[src/rtl/fir_pkg.sv]
// rtl/fir_pkg.sv - shared kill/propagate/generate codes, code vector type and accumulator states
package fir_pkg;

  localparam logic [7:0] KPG_K = 8'h6B;
  localparam logic [7:0] KPG_P = 8'h70;
  localparam logic [7:0] KPG_G = 8'h67;

  typedef logic [31:0][7:0] kpg_vec_t;

  typedef enum logic [1:0] {
    IDLE = 2'd0,
    ACC  = 2'd1,
    DONE = 2'd2
  } state_e;

endpackage

[src/rtl/kpg_encode.sv]
// rtl/kpg_encode.sv - combinational per-bit kill/propagate/generate encoder for two 32-bit operands
module kpg_encode
  import fir_pkg::*;
(
  input  logic [31:0]      a_i,
  input  logic [31:0]      b_i,
  output logic [31:0][7:0] kpg_o
);

  always_comb begin
    kpg_o = '0;
    for (int i = 0; i < 32; i++) begin
      if (!a_i[i] && !b_i[i]) begin
        kpg_o[i] = KPG_K;
      end else if (a_i[i] && b_i[i]) begin
        kpg_o[i] = KPG_G;
      end else begin
        kpg_o[i] = KPG_P;
      end
    end
  end

endmodule

[src/rtl/fir_prefix_acc.sv]
// rtl/fir_prefix_acc.sv - TAPS-product accumulator wrapped around an external 32-bit prefix-carry network
// Optional sticky carry-out flag built only when FIR_ACC_OVF_EN is defined.
module fir_prefix_acc
  import fir_pkg::*;
#(
  parameter int TAPS = 8
) (
  input  logic             clk,
  input  logic             rst_n,
  input  logic             start,
  input  logic             in_valid,
  output logic             in_ready,
  input  logic [31:0]      in_data,
  output logic [31:0][7:0] ppc_x,
  input  logic [31:0][7:0] ppc_y,
  output logic             out_valid,
  input  logic             out_ready,
  output logic [31:0]      out_data,
  output logic             out_ovf
);

  localparam int CNT_W = $clog2(TAPS + 1);
  localparam logic [CNT_W-1:0] TAPS_C = CNT_W'(TAPS);

  state_e           state_q, state_d;
  logic [31:0]      acc_q, acc_d;
  logic [31:0]      b_reg_q, b_reg_d;
  logic             b_vld_q, b_vld_d;
  logic [CNT_W-1:0] cnt_q, cnt_d;

  logic [31:0] carry;
  logic [31:0] sum;
  logic        carry_out;
  logic        accept;

  kpg_encode u_kpg_encode (
    .a_i   (acc_q),
    .b_i   (b_reg_q),
    .kpg_o (ppc_x)
  );

  // Carry into bit i is the resolved group code of bits [i-1:0]; anything but G is no carry.
  always_comb begin
    carry = '0;
    for (int i = 1; i < 32; i++) begin
      carry[i] = (ppc_y[i-1] == KPG_G);
    end
  end

  assign sum       = acc_q ^ b_reg_q ^ carry;
  assign carry_out = (ppc_y[31] == KPG_G);
  assign out_data  = acc_q;

  always_comb begin
    state_d   = state_q;
    acc_d     = acc_q;
    b_reg_d   = b_reg_q;
    b_vld_d   = b_vld_q;
    cnt_d     = cnt_q;
    in_ready  = 1'b0;
    out_valid = 1'b0;
    accept    = 1'b0;
    case (state_q)
      IDLE: begin
        if (start) begin
          acc_d   = '0;
          cnt_d   = '0;
          b_vld_d = 1'b0;
          state_d = ACC;
        end
      end
      ACC: begin
        in_ready = (cnt_q < TAPS_C);
        accept   = in_valid && in_ready;
        // The pending product is summed while the next one loads into b_reg.
        if (b_vld_q) begin
          acc_d = sum;
        end
        b_vld_d = accept;
        if (accept) begin
          b_reg_d = in_data;
          cnt_d   = cnt_q + CNT_W'(1);
        end
        if ((cnt_q == TAPS_C) && !b_vld_q) begin
          state_d = DONE;
        end
      end
      DONE: begin
        out_valid = 1'b1;
        if (out_ready) begin
          state_d = IDLE;
        end
      end
      default: state_d = IDLE;
    endcase
  end

  always_ff @(posedge clk or negedge rst_n) begin
    if (!rst_n) begin
      state_q <= IDLE;
      acc_q   <= '0;
      b_reg_q <= '0;
      b_vld_q <= 1'b0;
      cnt_q   <= '0;
    end else begin
      state_q <= state_d;
      acc_q   <= acc_d;
      b_reg_q <= b_reg_d;
      b_vld_q <= b_vld_d;
      cnt_q   <= cnt_d;
    end
  end

`ifdef FIR_ACC_OVF_EN
  logic ovf_q, ovf_d;

  always_comb begin
    ovf_d = ovf_q;
    if ((state_q == IDLE) && start) begin
      ovf_d = 1'b0;
    end else if ((state_q == ACC) && b_vld_q && carry_out) begin
      ovf_d = 1'b1;
    end
  end

  always_ff @(posedge clk or negedge rst_n) begin
    if (!rst_n) begin
      ovf_q <= 1'b0;
    end else begin
      ovf_q <= ovf_d;
    end
  end

  assign out_ovf = ovf_q;
`else
  logic unused_carry_out;
  assign unused_carry_out = carry_out;
  assign out_ovf          = 1'b0;
`endif

endmodule

[config.mk]
export PLATFORM = asap7
export DESIGN_NAME = fir_prefix_acc
export DESIGN_NICKNAME = d
export VERILOG_FILES = /design/src/rtl/fir_pkg.sv /design/src/rtl/kpg_encode.sv /design/src/rtl/fir_prefix_acc.sv
export SDC_FILE = /design/constraint.sdc
export NUM_CORES = 1
export LEC_CHECK = 0
export BUFFER_PORTS_ARGS = -buffer_cell BUFx2_ASAP7_75t_R
export CORE_AREA = 1.5 1.5 18.4 18.6
export CORNER = BC
export CTS_CLUSTER_DIAMETER = 30
export DETAILED_ROUTE_END_ITERATION = 10
export DIE_AREA = 0 0 19.9 20.1
export HOLD_SLACK_MARGIN = 3.0
export PLACE_DENSITY = 0.74
export SLEW_MARGIN = 20
export SYNTH_ARGS = -nofsm -noshare
export SYNTH_HDL_FRONTEND = slang
export SYNTH_SLANG_ARGS = --single-unit
export TNS_END_PERCENT = 10
[constraint.sdc]
# times in ps, capacitances in fF
create_clock -name clk -period 370 [get_ports clk]
set_input_delay 18.5 -clock clk [delete_from_list [all_inputs] [get_ports clk]]
set_output_delay 18.5 -clock clk [all_outputs]
set_load 3 [all_outputs]
After elaboration in Yosys (flattened, before gate mapping). Cells that the tools add are included.

Logic and storage cells: 264. Bits of input ports: 293. Bits in registers: 71. Output and inout bits: 291.

Add/sub/neg operators: 1. Bitwise logic cells: 2. Magnitude comparators: 1. Muxes and demuxes: 78. Equality and inequality tests: 39. Reduce and logical (&&, ||, !) cells: 138.

Operators by type and width (count): 8-bit two-way mux (32); 8-bit by 7-bit == test with 1-bit output, second input constant (31); 5-bit two-way mux (32); 1-bit logical AND (66); 1-bit logical NOT (65); 32-bit two-way mux (2); 32-bit one-hot mux with 2 select lines (1); 32-bit XOR (2); 2-bit inequality test, second input constant (5); 3-bit AND reduction (3); 4-bit two-way mux (2); 4-bit one-hot mux with 2 select lines (1); 2-bit two-way mux (3); 2-bit one-hot mux with 3 select lines (1); 4-bit by 1-bit adder with 4-bit output, second input constant (1); 4-bit == test, second input constant (1); 4-bit < comparator, second input constant (1); 2-bit AND reduction (2); 1-bit two-way mux (3); 2-bit by 1-bit == test with 1-bit output, second input constant (1); 2-bit == test, second input constant (1); 2-bit logical NOT (1); 1-bit one-hot mux with 2 select lines (1); 2-bit nonzero test (1).

Longest topological paths before layout. Gate-level depths: netlist of the first run.

Word-level depth: 4. Depth in mapped cells: 8. Mapped depth without buffers: 5.

By module. A second synthesis of the first run with hierarchy kept.

Cells, all modules: 861. Area, all modules: 97.365 µm².

By module, submodules not included: fir_prefix_acc (cells an instance 603, area each 72.084 µm², sequential area each 26.915 µm², times used 1); kpg_encode (cells an instance 258, area each 25.282 µm², sequential area each 0.000 µm², times used 1).

Least setup slack after synthesis of the first run. Ideal clock, no wire load.

Path type: register to register. From: register state_q[0]. To: register b_reg_q[12]. Arrival: 158.2 ps. Required time: 355.4 ps. Path slack: 197.2 ps. Cell stages (with the launch flop): 9. Library setup time: 14.6 ps. Buffers on the path: 4. Cells stage by stage: DFFASRHQNx1 > BUFx6f > INVx5 > AND2x4 > AND3x1 > BUFx6f > BUFx12f > BUFx12f > AO21x2.

Cells in the longest elaborated chain, start to end: 2.

Ends and longest elaborated chain: start, declared (line fir_prefix_acc.sv:25) `state_e state_q, state_d;`; start signal, assigned (line fir_prefix_acc.sv:106) `state_q <= state_d;`; 2-bit by 1-bit == test with 1-bit output (line fir_prefix_acc.sv:63) `case (state_q)`; 2-bit AND reduction (no line); end signal, assigned (line fir_prefix_acc.sv:108) `b_reg_q <= b_reg_d;`; end, declared (line fir_prefix_acc.sv:27) `logic [31:0] b_reg_q, b_reg_d;`.

Every way passes these cells. A chain may end at the register's enable or synchronous reset.

Final worst setup path of the first run.
From: register state_q[0]. To: register acc_q[11] (netlist: out_data[11]).

Cells in the longest elaborated chain, start to end: 3.

Ends and longest elaborated chain: 2-bit by 1-bit == test with 1-bit output / 2-bit logical NOT (equally long branches) (line fir_prefix_acc.sv:63); 2-bit inequality test (no line) / 2-bit nonzero test (equally long branches); 3-bit AND reduction (no line); end signal, assigned (line fir_prefix_acc.sv:101) `acc_q <= '0;`; end signal, assigned (line fir_prefix_acc.sv:107) `acc_q <= acc_d;`; end, declared (line fir_prefix_acc.sv:26) `logic [31:0] acc_q, acc_d;`.

Parallel ways exist; a longest one is shown, timed or not.

==> run summary, run 1 <==
Die height: 20.1 um
Worst path required time: 405 ps
Core Util, Final: 45.9%
Pin count of the biggest net entering global routing: 39
Most Crowded Layer GR: M2
Setup TNS: 0 ps
Root Buffer: BUFx4
Crit Path Max Fanout: 17
R2R Setup Slk: 128 ps
Largest family of logic cells by synthesized area: simple AND/OR/NAND/NOR gates
Diodes inserted: 0
Drt wl/cell: 2.11 um
Grt total ovfl: 0
DIE WIDTH: 19.9 um
Clock power share: 6.1%
Min-Delay Path Depth: 4
Seq pwr share: 20.4%
Lkg Pwr: 64.9 nW
Post-CTS Hold Buffers: 88
Number of synthesis warnings: 1
Nets@finish: 1657
Post-synthesis cell type count: 33
Synthesized area: 86.5 um2
Routed wl M3: 1.33 mm
Logic pwr share: 73.5%
Final setup viols: 0
Simple-Gate Fraction of Synth Area: 27.0%
Routed WL: 3.15 mm
Die area: 400 um2
Worst setup path startpoint: state_q[0]
Iter 0 DRT Violations: 149
Via count: 8737
Post-Syn Instances: 764
Fmax: 4140 MHz
Max-cap viol count: 0
Crit Path Class: register to register
Final Non-Filler Cells: 1493
Power Dens Cells: 26700 nW/um2
M4 Track Usage GR: 5.81%
M4 routed WL: 539 um
Filler cell count: 1490
Worst hold slack: 5.46 ps
Xor/xnor share of the synthesized area: 5.93%
DR DRC count: 0
Crit path time final: 242 ps
Pint: 1.76 mW
Initial Util: 30.7%
GR Layer Usage M2: 17.6%
Global routing M3 resource utilization: 17.0%
Endpoints failing hold: 0
Psw: 1.70 mW
Worst hold endpoint: b_reg_q[5]
Resized cells post-CTS: 0
Post-synthesis adder-cell area fraction: 0%
First-pass GRT wire length: 4.63 mm
Total power draw: 3.46 mW
Tightest Hold Check Type: input port to register
Least-Margin Pin Slew: 152 ps
Postcts setup bufs: 0
Final GP Congestion: 0.627
Clock buffer depth: 2
Compound-Gate Fraction of Synth Area: 13.8%
Worst vdd ir: 7.71 mV
Most frequent cells in the layout: BUFx2, INVx1, TIEHIx1
Endpoint arrival time on the critical path: 277 ps
Final period util: 65.3%
WL M2: 981 um
Inserted Clock Buffers: 9
H-tree lvl count: 3
Reg2Reg Capture Point: out_data[11]
Unrepaired setup endpoints after global routing: false
CP Launch Type: register
Worst-path clk slew: 20 ps
Worst r2r path cells: 5
CTS tree: done
Syn_area_per_cell: 0.113 um2
Sw frac: 49.1%
Placed cell count: 1388
Skew-Pair Late Insertion Delay: 49 ps
Status: completed
Port bufs: 478
Slew headroom: 52.4%
Hold path startpoint: in_data[5]
Vias/cell: 5.85
ANT nets after route: 0
Syn-to-layout area delta: 49.7%
Vias in the first global route: 8565
Placeable core area: 282 um2
Sequential area share after synthesis: 31.1%
TritonRoute pass-1 iters: 4
Final Max Tran Viols: 0
Clock Skews: 3.41 ps
Yosys reg bits: 71
Io pins: 584
Most common cell after layout, fill and taps aside: BUFx2
Crit Reg-Reg Startpoint: state_q[0]
# clock sinks: 71
Ratio of cells with drive above 1 in the final layout: 53.3%
Post-DP HPWL: 2.70 mm
Critical path endpoint category: register
GR Util All Layers: 9.09%
Row count: 62
## metrics by stage
| stage | setup slack, ps | instance area [um2] |
|---|---|---|
| after detailed placement | 132 | 121 |
| after global routing | 118 | 129 |
| after floorplan | 197 | 93.7 |
| after global placement | 135 | 121 |
| after CTS | 128 | 129 |
| final | 128 | 129 |
## logic make-up after synthesis
family                 count (synthesis)
AO/OA/AOI/OAI                         98
flip-flops                            71
XOR/XNOR                              32
buffers and inverters                313
other                                  2
AND/OR/NAND/NOR                      248
## synthesized netlist by cell type
master / count / area share (%)
BUFx12f: 2 / 0.61
DFFASRHQNx1: 71 / 31
AO32x1: 1 / 0.13
AND3x1: 4 / 0.40
AO21x2: 26 / 3.1
TIEHIx1: 1 / 0.051
INVx1: 163 / 8.2
INVx5: 1 / 0.12
XNOR2x2: 1 / 0.19
TIELOx1: 1 / 0.051
OA21x2: 3 / 0.35
AND3x4: 1 / 0.24
AND2x2: 41 / 4.1
INVx2: 1 / 0.067
NOR2x1: 66 / 6.7
OR5x1: 1 / 0.13
OR2x2: 27 / 2.7
OR3x1: 5 / 0.51
AND2x4: 1 / 0.17
AO21x1: 31 / 3.1
AO221x1: 2 / 0.34
AOI211x1: 31 / 6.3
OA211x2: 2 / 0.27
AND4x1: 93 / 11
BUFx4f: 2 / 0.27
BUFx6f: 6 / 1.0
OR3x2: 6 / 0.71
OAI21x1: 1 / 0.13
BUFx2: 135 / 11
XOR2x2: 31 / 5.7
NAND2x1: 3 / 0.30
AOI21x1: 1 / 0.13
BUFx3: 3 / 0.30
## cell type report
| cell class | count | area (um2) | area share, % |
|---|---|---|---|
| Clock buffer | 10 | 1.15 | 0.890 |
| Clock inverter | 6 | 0.991 | 0.766 |
| Inverter | 165 | 7.29 | 5.63 |
| Multi-Input combinational cell | 378 | 40.5 | 31.3 |
| Sequential cell | 71 | 26.9 | 20.8 |
| Tap cell | 124 | 3.62 | 2.79 |
| Tie cell | 168 | 7.35 | 5.68 |
| Timing Repair Buffer | 571 | 41.7 | 32.2 |
## per-layer routing
layer	vias up	part of all wire, %
M3	872	42
M4	320	17
M2	4191	31
M5	0	9.5
M1	3354	-
M7	-	0
M6	0	0
## worst max path at each step
stage          depth (start not counted)      endpoint  slack, ps
2_1_floorplan                          8   b_reg_q[12]        197
3_3_place_gp                           5  out_data[15]        135
3_5_place_dp                           5  out_data[15]        132
4_1_cts                                5  out_data[15]        128
5_1_grt                                5  out_data[11]        118
6_report                               5  out_data[11]        128
## registers in the layout (all words and copies together), names as in the netlist
register / cells
cnt_q: 4
b_reg_q: 32
out_data: 32
state_q: 2
b_vld_q: 1
## power groups by stage
stage          sequential (mW)  combinational (mW)  clock [mW]
2_1_floorplan            0.688                1.81           0
3_3_place_gp             0.713                2.48           0
3_5_place_dp             0.716                2.49           0
4_1_cts                  0.708                2.56       0.217
5_1_grt                  0.722                2.65       0.225
6_report                 0.707                2.54       0.211
## worst max-delay path, cell delays in order, from the launching register on
cell	delay [ps]
DFFASRHQNx1	71
NAND2x1	30
OAI21x1	15
NAND2x1	47
BUFx3	36
AO21x2	22
No activity file was read; power rests on OpenSTA's default activity.
==> run 2: changes to the inputs <==
Settings changed: PLACE_DENSITY 0.74 to 0.77.
Clock period 370 ps to 205 ps, I/O delays scaled along.
==> run 2 against run 1 <==
  * The run now ends with setup timing unresolved
  * Sequential power up 81%
  * Clock power up 100%
  * Fmax up 17%
  * Register-to-register slack worse by 130 ps
  * Final cell count up 1.9%
  * Routed wire length up 2.2%
  * Utilization up 1.1 points
  * Count of clock-buffer cells in the layout up 5
  * Via count up 3.4%
  * Worst setup slack worse by 130 ps
  * Die area unchanged
  * Critical path depth up 2
==> run summary, run 2 (synthesis gave the netlist of run 1 again) <==
Status: complete, but fails checks
Failing checks: setup timing
Row count: 62 (unchanged)
Place WS: 8.60 ps (-123 ps)
Inserted Clock Buffers: 9 (unchanged)
CP Launch Type: register
Hold path startpoint: ppc_y[229]
Skew-Pair Late Insertion Delay: 48 ps (-2 ps)
Vias/cell: 5.94 (+1.5%)
Power Dens Cells: 48100 nW/um2 (+80%)
Most Crowded Layer GR: M3
DR DRC count: 0 (unchanged)
Nets@finish: 1686 (+1.8%)
Endpoint arrival time on the critical path: 241 ps (-36 ps)
Lkg Pwr: 68.2 nW (+5.1%)
Diodes inserted: 0 (unchanged)
Io pins: 584 (unchanged)
Slowest stage delay, CP: 47 ps (-25 ps)
CTS tree: done
ANT nets after route: 0 (unchanged)
Worst-path clk slew: 18 ps (-2 ps)
Critical path endpoint category: register
Placed Area: 122 um2 (+0.85%)
Crit path time final: 206 ps (-35.2 ps)
Worst vdd ir: 15.0 mV (+95%)
Worst path cell trace: BUFx6f > INVx5 > AND2x4 > AND3x4 > BUFx24 > AO21x1 > BUFx2
Final Max Tran Viols: 0 (unchanged)
TritonRoute pass-1 iters: 4 (unchanged)
Crit Reg-Reg Startpoint: state_q[0]
Grt total ovfl: 0 (unchanged)
Die area: 400 um2 (unchanged)
Post-route cell area: 133 um2 (+2.4%)
Ratio of cells with drive above 1 in the final layout: 54.4% (+1.2 points)
Pin count of the biggest net entering global routing: 67 (+72%)
M4 Track Usage GR: 5.77% (-0.049 points)
Die height: 20.1 um (unchanged)
Root Buffer: BUFx4
Worst r2r path cells: 7 (+2)
Critical Path Slowest Stage Cell: DFFASRHQNx1
Placeable core area: 282 um2 (unchanged)
GR Layer Usage M2: 17.2% (-0.37 points)
Total power draw: 6.38 mW (+84%)
Port bufs: 478 (unchanged)
Initial Util: 30.7% (unchanged)
Max-cap viol count: 0 (unchanged)
Final setup viols: 3 (+3)
GR Util All Layers: 9.23% (+0.15 points)
Least-Margin Pin Slew: 128 ps (-24.8 ps)
Vias in the first global route: 8751 (+2.2%)
Setup WS post-layout: -1.47 ps (-130 ps)
Clock buffer depth: 2 (unchanged)
DIE WIDTH: 19.9 um (unchanged)
Crit Path Class: register to register
Final period util: 101% (+35 points)
Endpoints failing hold: 0 (unchanged)
H-tree lvl count: 3 (unchanged)
Tightest Hold Check Type: input port to register
Final GP Congestion: 0.621 (-0.83%)
R2R Setup Slk: -1 ps (-130 ps)
Worst setup path startpoint: state_q[0]
Clock Skews: 3.16 ps (-0.251 ps)
Min-Delay Path Depth: 4 (unchanged)
Most common cell after layout, fill and taps aside: BUFx2
Via count: 9036 (+3.4%)
Syn-to-layout area delta: 53.2%
Slew headroom: 60.1% (+7.7 points)
Iter 0 DRT Violations: 110 (-26%)
Unrepaired setup endpoints after global routing: false
Setup TNS: -3.58 ps (-3.58 ps)
Crit Path Max Fanout: 39 (+22)
Drt wl/cell: 2.12 um (+0.24%)
Post-DP HPWL: 2.68 mm (-0.78%)
Fmax: 4840 MHz (+17%)
Worst path required time: 240 ps (-166 ps)
Most frequent cells in the layout: BUFx2, INVx1, TIEHIx1
First-pass GRT wire length: 4.71 mm (+1.8%)
# clock sinks: 71 (unchanged)
Global routing M3 resource utilization: 17.7% (+0.75 points)
Routed WL: 3.22 mm (+2.2%)
==> run 2: cell count changes in the layout (fill, tap and decap cells not counted), moves of 2 or more <==
cell,previous run,this run
CKINVDCx5p33,2,0
INVx5,3,1
NOR2x1,66,63
BUFx2,567,588
BUFx12,1,3
BUFx6f,0,5
BUFx3,4,8
NOR2x2,0,3
==> run 2: area by class of cell <==
cell class / count / area (um2)
multi-input cells: 378 / 40.7
clock buffers: 15 / 1.94
inverters: 165 / 7.29
well taps: 124 / 3.62
flip-flops and latches: 71 / 26.9
fillers: 1368 / 150
repair buffers: 600 / 44.6
tie cells: 168 / 7.35
clock inverters: 1 / 0.0729
==> run 2: worst paths after layout <==
path	to
worst max-delay path	b_reg_q[8]
worst min-delay path	out_data[29]
worst max register to register	b_reg_q[8]
worst min register to register	out_data[0]
max in group asynchronous	out_data[13]
min in group asynchronous	out_data[15]
==> run 2: metrics by stage <==
stage | util (%) | cells | hold WS (ps)
after CTS | 46.7 | 1517 | 3.27
after floorplan | - | 930 | -6.65
final | 47.0 | 1522 | 5.87
after detailed placement | 43.2 | 1393 | 25.3
after global routing | 47.0 | 1522 | 3.24
after global placement | 43.2 | 1393 | 25.0
==> run 2: what timing repair did <==
action / 4_1_cts / 5_1_grt
endpoints found under the setup margin: 0 / 23
hold buffers: 108 / 0
endpoints found under the hold margin: 111 / 0
resized for setup: 0 / 4
setup buffers: 0 / 5
==> run 2: critical path: cells and delay by family (launching register included) <==
family,cells,cell delay [ps]
flops,1,47
buf+inv,4,59
simple gates,2,37
compound gates,1,22
==> run 2: power by group <==
group	leakage (nW)	total (mW)	internal, mW	switching [mW]
Clock	1.66	0.428	0.239	0.189
Combinational	58.3	4.67	2.18	2.49
Sequential	8.18	1.28	0.897	0.383
Total	68.2	6.38	3.31	3.07
==> run 2: layer usage <==
layer | up-vias | routed length, um
M1 | 3412 | -
M2 | 4420 | 967
M3 | 888 | 1410
M4 | 316 | 541
M5 | 0 | 307
M6 | 0 | 0
M7 | - | 0
==> run 3: changes to the inputs <==
Settings changed: BUFFER_PORTS_ARGS -buffer_cell BUFx2_ASAP7_75t_R to -buffer_cell BUFx3_ASAP7_75t_R.
==> run 3 against run 2 <==
  * Register-to-register slack gained 7 ps
  * Worst hold slack got worse by 0.73 ps
  * Non-clock buffer count up 5
  * Largest cell class unchanged
  * Fmax up 3.5%
  * Worst setup slack better by 7.0 ps
  * Utilization increased by 2.5 points
  * Design area increased by 5.2%
  * Critical path depth decreased by 1
  * Routed wire length up 0.78%
  * Total power grew 7.7%
  * The run now ends clean
  * Critical endpoint is now out_data[11]
  * Clock power shrank 8.6%
  * Die area is the same
  * Critical path type unchanged
==> run summary, run 3 (synthesis gave the netlist of run 1 again) <==
Nets@finish: 1691 (+0.30%)
Syn-to-layout area delta: 61.3%
Die height: 20.1 um (unchanged)
Drt wl/cell: 2.13 um (+0.45%)
Routed WL: 3.25 mm (+0.78%)
Crit Path Class: register to register
Slew headroom: 56.0% (-4.2 points)
Post-route cell area: 139 um2 (+5.2%)
DR DRC count: 0 (unchanged)
# clock sinks: 71 (unchanged)
CTS tree: done
Post-DP HPWL: 2.75 mm (+2.5%)
Io pins: 584 (unchanged)
Skew-Pair Late Insertion Delay: 48 ps (about the same)
Final period util: 97.3% (-3.4 points)
Worst-path clk slew: 20 ps (+2 ps)
GR Util All Layers: 9.38% (+0.14 points)
Lkg Pwr: 78.4 nW (+15%)
Fmax: 5010 MHz (+3.5%)
Critical path endpoint category: register
Max-cap viol count: 0 (unchanged)
Ratio of cells with drive above 1 in the final layout: 54.5% (about the same)
H-tree lvl count: 3 (unchanged)
Initial Util: 30.7% (unchanged)
Pin count of the biggest net entering global routing: 39 (-42%)
Placed cell count: 1393 (unchanged)
Slowest stage delay, CP: 62 ps (+15 ps)
Crit path time final: 199 ps (-7.04 ps)
Diodes inserted: 0 (unchanged)
Endpoints failing hold: 0 (unchanged)
Grt total ovfl: 0 (unchanged)
Most common cell after layout, fill and taps aside: BUFx3
Worst path cell trace: INVx2 > OR3x2 > BUFx3 > AOI211x1 > OR2x2 > AO21x2
CP Launch Type: register
Placeable core area: 282 um2 (unchanged)
Crit Path Max Fanout: 14 (-64%)
Least-Margin Pin Slew: 141 ps (+13.4 ps)
Placed Area: 129 um2 (+5.7%)
Worst path required time: 240 ps (about the same)
Total power draw: 6.87 mW (+7.7%)
Row count: 62 (unchanged)
Clock buffer depth: 2 (unchanged)
Tightest Hold Check Type: input port to register
Vias/cell: 5.91 (-0.53%)
Most frequent cells in the layout: BUFx3, INVx1, TIEHIx1
Final setup viols: 0 (-3)
Worst hold slack: 5.14 ps (-0.730 ps)
Final Non-Filler Cells: 1527 (+0.33%)
DIE WIDTH: 19.9 um (unchanged)
Unrepaired setup endpoints after global routing: true
Final Max Tran Viols: 0 (unchanged)
Status: completed
Power Dens Cells: 49200 nW/um2 (+2.3%)
First-pass GRT wire length: 4.74 mm (+0.72%)
Root Buffer: BUFx4
Setup TNS: 0 ps (+3.58 ps)
Via count: 9018 (-0.20%)
Clock Skews: 3.29 ps (+0.131 ps)
Final GP Congestion: 0.607 (-2.4%)
ANT nets after route: 0 (unchanged)
Worst vdd ir: 15.6 mV (+3.7%)
Die area: 400 um2 (unchanged)
TritonRoute pass-1 iters: 4 (unchanged)
Port bufs: 478 (unchanged)
Iter 0 DRT Violations: 164 (+49%)
Endpoint arrival time on the critical path: 234 ps (-7 ps)
Vias in the first global route: 8819 (+0.78%)
Inserted Clock Buffers: 9 (unchanged)
Critical Path Slowest Stage Cell: DFFASRHQNx1
==> run 3: layer usage <==
| metal | vias to the layer above | routed length [um] | global-route usage, % |
|---|---|---|---|
| M7 | - | 0 | 0 |
| M6 | 0 | 0 | 0 |
| M5 | 0 | 298 | 4.62 |
| M4 | 312 | 528 | 5.69 |
| M3 | 863 | 1430 | 18.1 |
| M2 | 4421 | 993 | 17.8 |
| M1 | 3422 | - | - |
==> run 3: worst paths after layout <==
kind	start	endpoint	slack, ps	depth (start not counted)
max	state_q[1]	out_data[11]	6	6
min	ppc_y[25]	out_data[4]	5	4
max reg2reg	state_q[1]	out_data[11]	6	6
min reg2reg	out_data[0]	out_data[0]	49	1
max in group asynchronous	rst_n	out_data[28]	137	5
min in group asynchronous	rst_n	out_data[7]	10	5
==> run 3: repair_timing <==
item,4_1_cts,5_1_grt
hold buffers,117,1
setup endpoints to repair,0,22
resized for setup,0,4
endpoints found under the hold margin,78,1
setup buffers,0,0
==> run 3: stage by stage <==
step	utilization [%]	setup slack, ps
after global routing	49.4	-4.76
after detailed placement	45.7	12.4
final	49.4	5.56
after CTS	49.3	7.85
after floorplan	-	32.2
after global placement	45.7	14.9
==> run 3: area by class of cell <==
cell class / count / area (um2)
fillers: 1381 / 143
repair buffers: 605 / 51.8
multi-input cells: 378 / 40.6
flip-flops and latches: 71 / 26.9
tie cells: 168 / 7.35
inverters: 165 / 7.29
well taps: 124 / 3.62
clock buffers: 12 / 1.50
clock inverters: 4 / 0.321
==> run 3: critical path, delay by kind of cell, from the launching register on <==
kind,cells,cell delay (ps)
flip-flops,1,62
AND/OR/NAND/NOR,2,46
buffers and inverters,2,40
AO/OA/AOI/OAI,2,27
==> run 3: power breakdown <==
group,internal (mW),switching [mW]
clock,0.192,0.199
combinational,2.65,2.55
sequential,0.896,0.379
